### src/rtl/sort_pkg.sv
// Shared types and default sizes for the sort engine front end, datapath and control unit.
package sort_pkg;

  localparam int unsigned WIDTH_DEF     = 8;
  localparam int unsigned DEPTH_DEF     = 8;
  localparam int unsigned ADDR_W_DEF    = 3;
  localparam int unsigned DB_CYCLES_DEF = 16;

  typedef enum logic [1:0] {
    IDLE = 2'd0,
    FILL = 2'd1,
    FULL = 2'd2
  } load_state_e;

endpackage

### src/rtl/sort_loader_if.sv
// Operator-side inputs and memory/control-side outputs of the sort loader.
interface sort_loader_if
  import sort_pkg::*;
#(
  parameter int unsigned WIDTH  = WIDTH_DEF,
  parameter int unsigned ADDR_W = ADDR_W_DEF
);

  logic              btn_raw;
  logic [WIDTH-1:0]  sw_data;
  logic              restart;
  logic              enter;
  logic              wr_en;
  logic [ADDR_W-1:0] wr_addr;
  logic [WIDTH-1:0]  wr_data;
  logic [ADDR_W:0]   count;
  logic              counted;

  // Environment side: drives the button, switches and restart.
  modport master (
    output btn_raw, sw_data, restart,
    input  enter, wr_en, wr_addr, wr_data, count, counted
  );

  // Loader side.
  modport slave (
    input  btn_raw, sw_data, restart,
    output enter, wr_en, wr_addr, wr_data, count, counted
  );

endinterface

### src/rtl/btn_debounce.sv
// Two-flop synchronizer, stable-count debouncer and rising-edge detector for the ENTER button.
module btn_debounce #(
  parameter int unsigned DB_CYCLES = 16
) (
  input  logic clk,
  input  logic rst,
  input  logic btn_raw,
  output logic press
);

  localparam int unsigned DC_W = $clog2(DB_CYCLES);

  logic            s1;
  logic            s;
  logic            db;
  logic            db_q;
  logic [DC_W-1:0] dc;

  // A level change is accepted only after DB_CYCLES consecutive cycles of disagreement.
  always_ff @(posedge clk) begin
    if (rst) begin
      s1   <= 1'b0;
      s    <= 1'b0;
      db   <= 1'b0;
      db_q <= 1'b0;
      dc   <= '0;
    end else begin
      s1   <= btn_raw;
      s    <= s1;
      db_q <= db;
      if (s == db) begin
        dc <= '0;
      end else if (dc == DC_W'(DB_CYCLES - 1)) begin
        db <= s;
        dc <= '0;
      end else begin
        dc <= dc + DC_W'(1);
      end
    end
  end

  assign press = db & ~db_q;

endmodule

### src/rtl/sort_loader.sv
// Input stage of the sort engine: first press starts the control unit, later presses load
// switch values into sequential memory words until DEPTH words are stored.
module sort_loader
  import sort_pkg::*;
#(
  parameter int unsigned WIDTH     = WIDTH_DEF,
  parameter int unsigned DEPTH     = DEPTH_DEF,
  parameter int unsigned ADDR_W    = ADDR_W_DEF,
  parameter int unsigned DB_CYCLES = DB_CYCLES_DEF
) (
  input  logic         clk,
  input  logic         rst,
  sort_loader_if.slave bus
);

  localparam int unsigned CNT_W = ADDR_W + 1;

  logic              press;
  load_state_e       state,     state_n;
  logic              enter_q,   enter_n;
  logic              wr_en_q,   wr_en_n;
  logic [ADDR_W-1:0] wr_addr_q, wr_addr_n;
  logic [WIDTH-1:0]  wr_data_q, wr_data_n;
  logic [CNT_W-1:0]  count_q,   count_n;
  logic              counted_q, counted_n;

  btn_debounce #(
    .DB_CYCLES (DB_CYCLES)
  ) u_debounce (
    .clk     (clk),
    .rst     (rst),
    .btn_raw (bus.btn_raw),
    .press   (press)
  );

  always_ff @(posedge clk) begin
    if (rst) begin
      state     <= IDLE;
      enter_q   <= 1'b0;
      wr_en_q   <= 1'b0;
      wr_addr_q <= '0;
      wr_data_q <= '0;
      count_q   <= '0;
      counted_q <= 1'b0;
    end else begin
      state     <= state_n;
      enter_q   <= enter_n;
      wr_en_q   <= wr_en_n;
      wr_addr_q <= wr_addr_n;
      wr_data_q <= wr_data_n;
      count_q   <= count_n;
      counted_q <= counted_n;
    end
  end

  // Next state and next registered outputs; strobes default low, address/data hold.
  always_comb begin
    state_n   = state;
    enter_n   = 1'b0;
    wr_en_n   = 1'b0;
    wr_addr_n = wr_addr_q;
    wr_data_n = wr_data_q;
    count_n   = count_q;
    counted_n = counted_q;
    case (state)
      IDLE: begin
        counted_n = 1'b0;
        if (press) begin
          enter_n = 1'b1;
          state_n = FILL;
        end
      end
      FILL: begin
        if (press) begin
          wr_en_n   = 1'b1;
          wr_addr_n = count_q[ADDR_W-1:0];
          wr_data_n = bus.sw_data;
          count_n   = count_q + CNT_W'(1);
          if (count_q == CNT_W'(DEPTH - 1)) begin
            state_n = FULL;
          end
        end
      end
      FULL: begin
        // restart takes priority over any coincident press
        if (bus.restart) begin
          state_n   = IDLE;
          count_n   = '0;
          counted_n = 1'b0;
        end else begin
          counted_n = 1'b1;
        end
      end
      default: begin
        state_n   = IDLE;
        count_n   = '0;
        counted_n = 1'b0;
      end
    endcase
  end

  assign bus.enter   = enter_q;
  assign bus.wr_en   = wr_en_q;
  assign bus.wr_addr = wr_addr_q;
  assign bus.wr_data = wr_data_q;
  assign bus.count   = count_q;
  assign bus.counted = counted_q;

endmodule

### src/flat_wrapper.sv
// flat-port wrapper written by rule: the top's interface ports become plain ports
module sort_loader_flat import sort_pkg::*;
#(
  parameter int unsigned WIDTH     = WIDTH_DEF,
  parameter int unsigned DEPTH     = DEPTH_DEF,
  parameter int unsigned ADDR_W    = ADDR_W_DEF,
  parameter int unsigned DB_CYCLES = DB_CYCLES_DEF
)
  (clk, rst, bus_btn_raw, bus_sw_data, bus_restart, bus_enter, bus_wr_en, bus_wr_addr, bus_wr_data, bus_count, bus_counted);
  sort_loader_if #(.WIDTH(WIDTH), .ADDR_W(ADDR_W)) bus_i ();
  input  logic clk;
  input  logic rst;
  input wire logic [$bits(bus_i.btn_raw)-1:0] bus_btn_raw;
  input wire logic [$bits(bus_i.sw_data)-1:0] bus_sw_data;
  input wire logic [$bits(bus_i.restart)-1:0] bus_restart;
  output wire logic [$bits(bus_i.enter)-1:0] bus_enter;
  output wire logic [$bits(bus_i.wr_en)-1:0] bus_wr_en;
  output wire logic [$bits(bus_i.wr_addr)-1:0] bus_wr_addr;
  output wire logic [$bits(bus_i.wr_data)-1:0] bus_wr_data;
  output wire logic [$bits(bus_i.count)-1:0] bus_count;
  output wire logic [$bits(bus_i.counted)-1:0] bus_counted;
  assign bus_i.btn_raw = bus_btn_raw;
  assign bus_i.sw_data = bus_sw_data;
  assign bus_i.restart = bus_restart;
  assign bus_enter = bus_i.enter;
  assign bus_wr_en = bus_i.wr_en;
  assign bus_wr_addr = bus_i.wr_addr;
  assign bus_wr_data = bus_i.wr_data;
  assign bus_count = bus_i.count;
  assign bus_counted = bus_i.counted;
  sort_loader #(.WIDTH(WIDTH), .DEPTH(DEPTH), .ADDR_W(ADDR_W), .DB_CYCLES(DB_CYCLES)) u_core (.clk(clk), .rst(rst), .bus(bus_i));
endmodule
### config.mk
export PLATFORM = ihp-sg13g2
export DESIGN_NAME = sort_loader_flat
export DESIGN_NICKNAME = d
export VERILOG_FILES = /design/src/rtl/sort_pkg.sv /design/src/rtl/sort_loader_if.sv /design/src/rtl/btn_debounce.sv /design/src/rtl/sort_loader.sv /design/src/flat_wrapper.sv
export SDC_FILE = /design/constraint.sdc
export NUM_CORES = 1
export LEC_CHECK = 0
export BUFFER_PORTS_ARGS = -buffer_cell sg13g2_buf_4
export CORE_MARGIN = 25
export CORE_UTILIZATION = 53
export CTS_CLUSTER_SIZE = 8
export DETAILED_ROUTE_END_ITERATION = 16
export PLACE_DENSITY = 0.76
export SLEW_MARGIN = 25
export SYNTH_ARGS = -nofsm -noshare
export SYNTH_HDL_FRONTEND = slang
export SYNTH_SLANG_ARGS = --single-unit
### constraint.sdc
create_clock -name clk -period 1 [get_ports clk]
set_input_delay 0.2 -clock clk [delete_from_list [all_inputs] [get_ports clk]]
set_output_delay 0.2 -clock clk [all_outputs]
set_load 0.01 [all_outputs]
; ---- Word level (Yosys, flattened, before mapping)
; Index checks and enable logic that the tools add are counted.
; W data, S select, Z words.
[word_totals]
regBits = 28
word_cells = 47
[op_classes]
add_sub_neg = 2
eq_ne = 9
muxes = 11
bitwise_logic = 5
reduce_logical = 8
[ops]
columns = op, n
row1 = $pmux W4 S3, 1
row2 = $add A4 B1 Y4 const B, 2
row3 = $mux W2, 4
row4 = $mux W4, 2
row5 = $ne A2 B1 Y1 const B, 3
row6 = $pmux W2 S3, 1
row7 = $eq A4 B3 Y1 const B, 1
row8 = $eq A4 B4 Y1 const B, 1
row9 = $not A1 Y1, 4
row10 = $reduce_and A2 Y1, 2
row11 = $reduce_and A4 Y1, 1
row12 = $reduce_or A2 Y1, 2
row13 = $reduce_and A3 Y1, 1
row14 = $reduce_or A3 Y1, 1
row15 = $eq A2 B1 Y1 const B, 1
row16 = $eq A2 B2 Y1 const B, 1
row17 = $logic_not A2 Y1, 1
row18 = $mux W1, 2
row19 = $ne A2 B2 Y1 const B, 1
row20 = $pmux W1 S2, 1
row21 = $and A1 B1 Y1, 1
row22 = $eq A1 B1 Y1, 1

; ---- Depth between registers and ports, before layout
; Gate-level depths: netlist (run 1).
[depth]
depth_word = 4
mapped_depth = 5
depth_no_buf = 4

; ---- Cells and area by module
; Synthesis (run 1) repeated with hierarchy kept, for this count alone.
[hier_totals]
cells_unflattened = 121
hier_area_um2 = 2191.8
[by_module_without_submodules]
columns = module, n_inst, cells_per_inst, area_per_inst_um2, seq_area_each_um2
row1 = sort_loader, 1, 93, 1602.1, 979.8
row2 = btn_debounce, 1, 28, 589.7, 391.9

; ---- Worst setup path before layout (run 1)
; No wires, ideal clock.
[synth_timing]
path_kind = reg2reg
start = reg u_core.state[1]
end = reg u_core.wr_addr_q[0] (netlist: u_core.bus.wr_addr[0])
setup_ps = 121
t_arrival_ps = 664
path_slack_ps = 215
path_stages_with_launch = 6
path_buffers = 1
cell_sequence = dfrbpq_1 -> nand2b_2 -> or2_2 -> buf_8 -> nand2_2 -> a21oi_2
[synth_via]
elab_chain_len = 2
[synth_lines]
columns = item, line_no
row1 = from (decl), sort_loader.sv:19  ; load_state_e state, state_n;
row2 = from (signal assigned), sort_loader.sv:46  ; state <= state_n;
row3 = $eq A2 B1 Y1, sort_loader.sv:65  ; case (state)
row4 = $reduce_and A2 Y1 (no source line), --
row5 = to (signal assigned), sort_loader.sv:49  ; wr_addr_q <= wr_addr_n;
row6 = to (decl), sort_loader.sv:22  ; logic [ADDR_W-1:0] wr_addr_q, wr_addr_n;
; No other way between the ends.
; A chain may end at the register's enable or synchronous reset.

; ---- Worst setup path in the final report (run 1)
[layout_timing]
start = reg u_core.state[1]
end = reg u_core.wr_data_q[2] (netlist: u_core.bus.wr_data[2])
[layout_via]
elab_chain_len = 2
[layout_lines]
columns = item, line_no
row1 = $eq A2 B1 Y1, sort_loader.sv:65
row2 = $reduce_and A2 Y1 (no source line), --
row3 = to (signal assigned), sort_loader.sv:50  ; wr_data_q <= wr_data_n;
row4 = to (decl), sort_loader.sv:23  ; logic [WIDTH-1:0] wr_data_q, wr_data_n;
; No other way between the ends.

==> reports/results.txt, run 1 <==
GRT overflow - 0
fill count - 203
Nets - 201
# Taps - 0
Seq pwr share - 80.3%
ant diodes - 0
die area - 13600 sq um
Hold Buf Count CTS - 0
pwr/cell area - 623 nW/um^2
Internal Pwr Total - 1.63 mW
initial core utilization - 55.6%
Detail Placement HPWL - 3120 microns
CTS tree - built
CP startpoint kind - register
CP endpoint kind - register
VDD IR max - 5370 uV
number of warnings printed during yosys synthesis - 1
Setup Fix Bufs, Post-CTS - 0
Post-Synthesis Cells - 123
Area Growth Syn to Fin - 27.8%
Worst-Margin Slew - 0.192 ns
routed length on Metal3 - 1700 microns
vias in the first global route - 1001
Post-Syn Area - 2350 sq um
DR WL/cell - 20.2 microns
total chip power - 1.87 mW
cell row count - 17
Via Count - 936
synthesized flop and latch total - 28
Hold Crit Class - input port to register
DR iter-0 viols - 44
count of final max-slew check failures - 0
final WL - 3780 microns
Remaining DRCs - 0
relative slew slack - 92.3%
Seq/Total Area, Yosys - 58.4%
io pins - 30
die width - 117 microns
Global Route Usage Sum - 3.95%
Skew-Pair Late Insertion Delay - 0.20 ns
setup TNS - 0 ns
Setup WS pre-CTS - 0.0470 ns
antenna viol nets, final - 0
Inst Count DP - 182
share of cells above drive strength 1 - 33.7%
Crit-path slowest cell - dfrbpq_1
root buffer cell - buf_2
period utilization - 93.3%
clock-pin slew on the worst setup and hold paths - 0.08 ns
wire length on Metal2 - 2010 microns
Final Wtd Congestion - 0.514
Core ar. - 4230 sq um
Num Clock Sinks - 28
RSZ-0062 raised after global routing - no
Final WS setup - 0.0674 ns
post-synth cell types - 28
Leakage Power - 93.3 nW
status - completed
fin util - 71.1%
First-pass DRT Iterations - 4
Clk network pwr share - 16.8%
# port buffers - 29
max incr delay on CP - 0.23 ns
Net Switching - 0.243 mW
global-route wire length before repair - 6100 microns
post-route insts no fill - 187
max-fanout violation count - 0
most frequent cells in the layout - 30 x buf_4, 28 x dfrbpq_1, 28 x tiehi
CTS H-tree depth - 2
CTS buffer count - 5
Metal4 wire length - 44 microns
endpoints failing hold - 0
highest clock rate - 1070 MHz
max layer used - Metal5
Crit path required time - 1.09 ns
worst-path fanout max - 6
vias per cell - 5.01
max-cap violation count - 0
Arr. time, crit path - 1.02 ns
Clock Tree Buf Depth - 2
initial antenna violation count - 0
CP Class - register to register
cell breakdown of the critical path - nand2b_2 > or2_2 > buf_4 > nand2_2 > a21oi_2
Comb power frac - 3.0%
pin count of the biggest net entering global routing - 9
commonest non-fill, non-tap cell in the layout - buf_4
clock skew - 0.00362 ns
Die H - 117 microns
post-CTS sizing - 0
synthesized area per cell - 19.1 sq um
Period minus WS final - 0.933 ns
Finish-stage setup viols - 0
sw frac - 13.0%
## final timing paths
path	from	endpoint	slack [ns]	depth (start not counted)
setup / recovery	u_core.state[1]	u_core.bus.wr_data[2]	0.07	5
hold / removal	bus_btn_raw	u_core.u_debounce.s1	0.14	2
setup reg to reg	u_core.state[1]	u_core.bus.wr_data[2]	0.07	5
hold reg to reg	u_core.u_debounce.s1	u_core.u_debounce.s	0.27	1
## routing by layer
layer   GRT usage [%]  vias to the layer above
Metal1              -                      524
Metal2           9.60                      398
Metal3           6.53                       12
Metal4              0                        2
Metal5              0                        -
## final cells by class
cell class / instances / area (sq um) / share of cell area [%]
Sequential cell: 28 / 1370 / 45.7
Tie cell: 28 / 203 / 6.77
Multi-Input combinational cell: 85 / 875 / 29.1
Timing Repair Buffer: 36 / 481 / 16.0
Inverter: 5 / 27.2 / 0.906
Clock buffer: 5 / 45.4 / 1.51
## worst max-delay path, delay by kind of cell, from the launching register on
family,cells,cell delay (ns)
AOI/OAI and AO/OA,1,0.05
buffers and inverters,1,0.12
DFF,1,0.23
and+or+nand+nor,3,0.41
## power groups by stage
stage	sequential [mW]	clock (mW)	combinational, mW
6_report	1.50	0.314	0.0554
5_1_grt	1.50	0.360	0.0613
4_1_cts	1.50	0.326	0.0543
3_5_place_dp	1.54	0	0.0542
3_3_place_gp	1.54	0	0.0525
2_1_floorplan	1.54	0	0.0265
## synth_stat cells, drive strengths merged
library cell   n  area [sq um]
o21ai          5          45.4
inv            5          27.2
nand4          1          10.9
xor2           3          43.5
a21oi         15           191
nand3          2          18.1
tiehi          1          7.26
or2            2          20.0
nand2b         3          38.1
xnor2          1          14.5
nand2         25           218
nor4           1          10.9
nor2b          5          45.4
buf            4          76.2
mux2           2          38.1
nor2          12          90.7
dfrbpq        28          1370
a22oi          2          21.7
and2           2          18.1
nor3           4          43.5
## kinds of logic (layout without fill, tap and decap cells)
group,after synthesis,count (layout),share of synthesized area (%)
compound gates,22,22,11.0
xor+xnor,4,4,2.47
buf+inv,9,46,4.40
flops,28,28,58.4
mux,2,2,1.62
other cells,1,28,0.309
simple gates,57,57,21.9
## through the flow
step / hold slack [ns] / instance area, sq um
final: 0.144 / 3000
after global routing: 0.125 / 3000
after CTS: 0.136 / 2990
after detailed placement: 0.257 / 2940
after global placement: 0.249 / 2940
after floorplan: 0.246 / 2550
## registers in the layout, summed over array words and instances (netlist names), 2 cells and up
signal / count
u_core.bus.wr_addr: 3
u_core.bus.count: 4
u_core.bus.wr_data: 8
u_core.state: 2
u_core.u_debounce.dc: 4
No activity file was read; power rests on OpenSTA's default activity.
==> inputs of run 2 (changes only) <==
CORE_UTILIZATION = 55   (was 53)
CTS_BUF_LIST = sg13g2_buf_8   (was not set)
PLACE_DENSITY = 0.78   (was 0.76)
==> run 2 against run 1 <==
  * Clock power up 97%
  * Utilization up 7.4 points
  * Worst setup slack better by 0.012 ns
  * Sequential share of layout area down 1.1 points
  * Critical path depth unchanged
==> reports/results.txt, run 2 (synthesis gave the netlist of run 1 again) <==
io pins - 30 (unchanged)
GRT overflow - 0 (unchanged)
fill count - 161 (-21%)
Detail Placement HPWL - 3270 microns (+4.8%)
initial core utilization - 60.0% (+4.4 points)
Global Route Usage Sum - 4.38% (+0.43 points)
sw frac - 12.8% (-0.24 points)
Internal Pwr Total - 1.92 mW (+18%)
clock-pin slew on the worst setup and hold paths - 0.03 ns (-0.05 ns)
Period minus WS final - 0.921 ns (-0.0119 ns)
pwr/cell area - 714 nW/um^2 (+15%)
CP Class - register to register
Leakage Power - 74.1 nW (-21%)
antenna viol nets, final - 0 (unchanged)
Core ar. - 3920 sq um (-7.3%)
fin util - 78.4% (+7.4 points)
Area Growth Syn to Fin - 30.8%
Seq pwr share - 69.3% (-11 points)
Via Count - 969 (+3.5%)
max-cap violation count - 0 (unchanged)
DR WL/cell - 21.8 microns (+7.8%)
cell row count - 16 (-1)
ant diodes - 0 (unchanged)
Comb power frac - 2.6% (-0.4 points)
vias per cell - 5.15 (+3.0%)
die area - 13300 sq um (-2.1%)
VDD IR max - 9380 uV (+75%)
Setup WS pre-CTS - 0.0808 ns (+0.0339 ns)
period utilization - 92.1% (-1.2 points)
Clock Tree Buf Depth - 2 (unchanged)
# port buffers - 29 (unchanged)
Hold Crit Class - input port to register
Finish-stage setup viols - 0 (unchanged)
pin count of the biggest net entering global routing - 9 (unchanged)
register area - 1370 sq um (unchanged)
Arr. time, crit path - 0.94 ns (-0.08 ns)
Setup Fix Bufs, Post-CTS - 0 (unchanged)
Remaining DRCs - 0 (unchanged)
CP startpoint kind - register
most frequent cells in the layout - 30 x buf_4, 28 x dfrbpq_1, 28 x tiehi
CTS H-tree depth - 2 (unchanged)
Nets - 202 (+0.50%)
relative slew slack - 92.5% (+0.16 points)
global-route wire length before repair - 6520 microns (+6.9%)
final WL - 4090 microns (+8.3%)
RSZ-0062 raised after global routing - no
post-CTS sizing - 0 (unchanged)
Skew-Pair Late Insertion Delay - 0.14 ns (-0.06 ns)
die width - 115 microns (-1.1%)
commonest non-fill, non-tap cell in the layout - buf_4
DR iter-0 viols - 42 (-4.5%)
area of the multi-input gates - 867 sq um (-0.83%)
Final Wtd Congestion - 0.546 (+6.2%)
worst-path fanout max - 6 (unchanged)
Clk network pwr share - 28.1% (+11 points)
Inst Count DP - 183 (+0.55%)
First-pass DRT Iterations - 4 (unchanged)
Hold Buf Count CTS - 0 (unchanged)
post-placement cell area - 2960 sq um (+0.37%)
max reg flops - 8 (unchanged)
Post-Layout Inst Area - 3070 sq um (+2.4%)
Final WS setup - 0.0794 ns (+0.0119 ns)
root buffer cell - buf_8
status - completed
total chip power - 2.20 mW (+17%)
post-route insts no fill - 188 (+0.53%)
endpoints failing hold - 0 (unchanged)
highest clock rate - 1090 MHz (+1.3%)
Crit path required time - 1.02 ns (-0.07 ns)
share of cells above drive strength 1 - 32.4% (-1.2 points)
count of final max-slew check failures - 0 (unchanged)
max-fanout violation count - 0 (unchanged)
CP endpoint kind - register
Num Clock Sinks - 28 (unchanged)
CTS tree - built
Net Switching - 0.280 mW (+15%)
Worst-Margin Slew - 0.188 ns (-0.00407 ns)
vias in the first global route - 1040 (+3.9%)
CTS buffer count - 5 (unchanged)
setup TNS - 0 ns (unchanged)
initial antenna violation count - 0 (unchanged)
Hold Slack - 0.207 ns (+0.0635 ns)
clock skew - 0.00218 ns (-0.00143 ns)
# Taps - 0 (unchanged)
Die H - 115 microns (-1.1%)
run 2: path summary, 6_finish.rpt:
kind	cells after the start	slack, ns	to	startpoint
setup / recovery	5	0.08	u_core.bus.wr_data[1]	u_core.state[1]
hold / removal	2	0.21	u_core.u_debounce.s1	bus_btn_raw
setup reg to reg	5	0.08	u_core.bus.wr_data[1]	u_core.state[1]
hold reg to reg	1	0.26	u_core.u_debounce.s	u_core.u_debounce.s1
run 2: critical path, stage by stage, from the launching register on:
cell      delay, ns
dfrbpq_1       0.21
nand2b_2       0.16
or2_2          0.21
buf_4          0.12
nand2_2        0.05
a21oi_2        0.06
run 2: per-layer routing:
metal	GRT usage (%)	up-vias	wire, microns
Metal1	-	530	-
Metal2	10.7	426	2190
Metal3	7.23	13	1820
Metal4	0	0	81
Metal5	0	-	0
run 2: layout make-up:
class / instances / share of cell area [%]
Timing Repair Buffer: 37 / 15.8
Tie cell: 28 / 6.61
Inverter: 5 / 0.885
Sequential cell: 28 / 44.6
Multi-Input combinational cell: 85 / 28.2
Clock buffer: 5 / 3.84
run 2: power groups by stage:
stage	Sequential [mW]	Clock (mW)	Combinational [mW]
6_report	1.52	0.618	0.0560
5_1_grt	1.52	0.660	0.0624
4_1_cts	1.52	0.625	0.0535
3_5_place_dp	1.54	0	0.0534
3_3_place_gp	1.54	0	0.0520
2_1_floorplan	1.54	0	0.0265
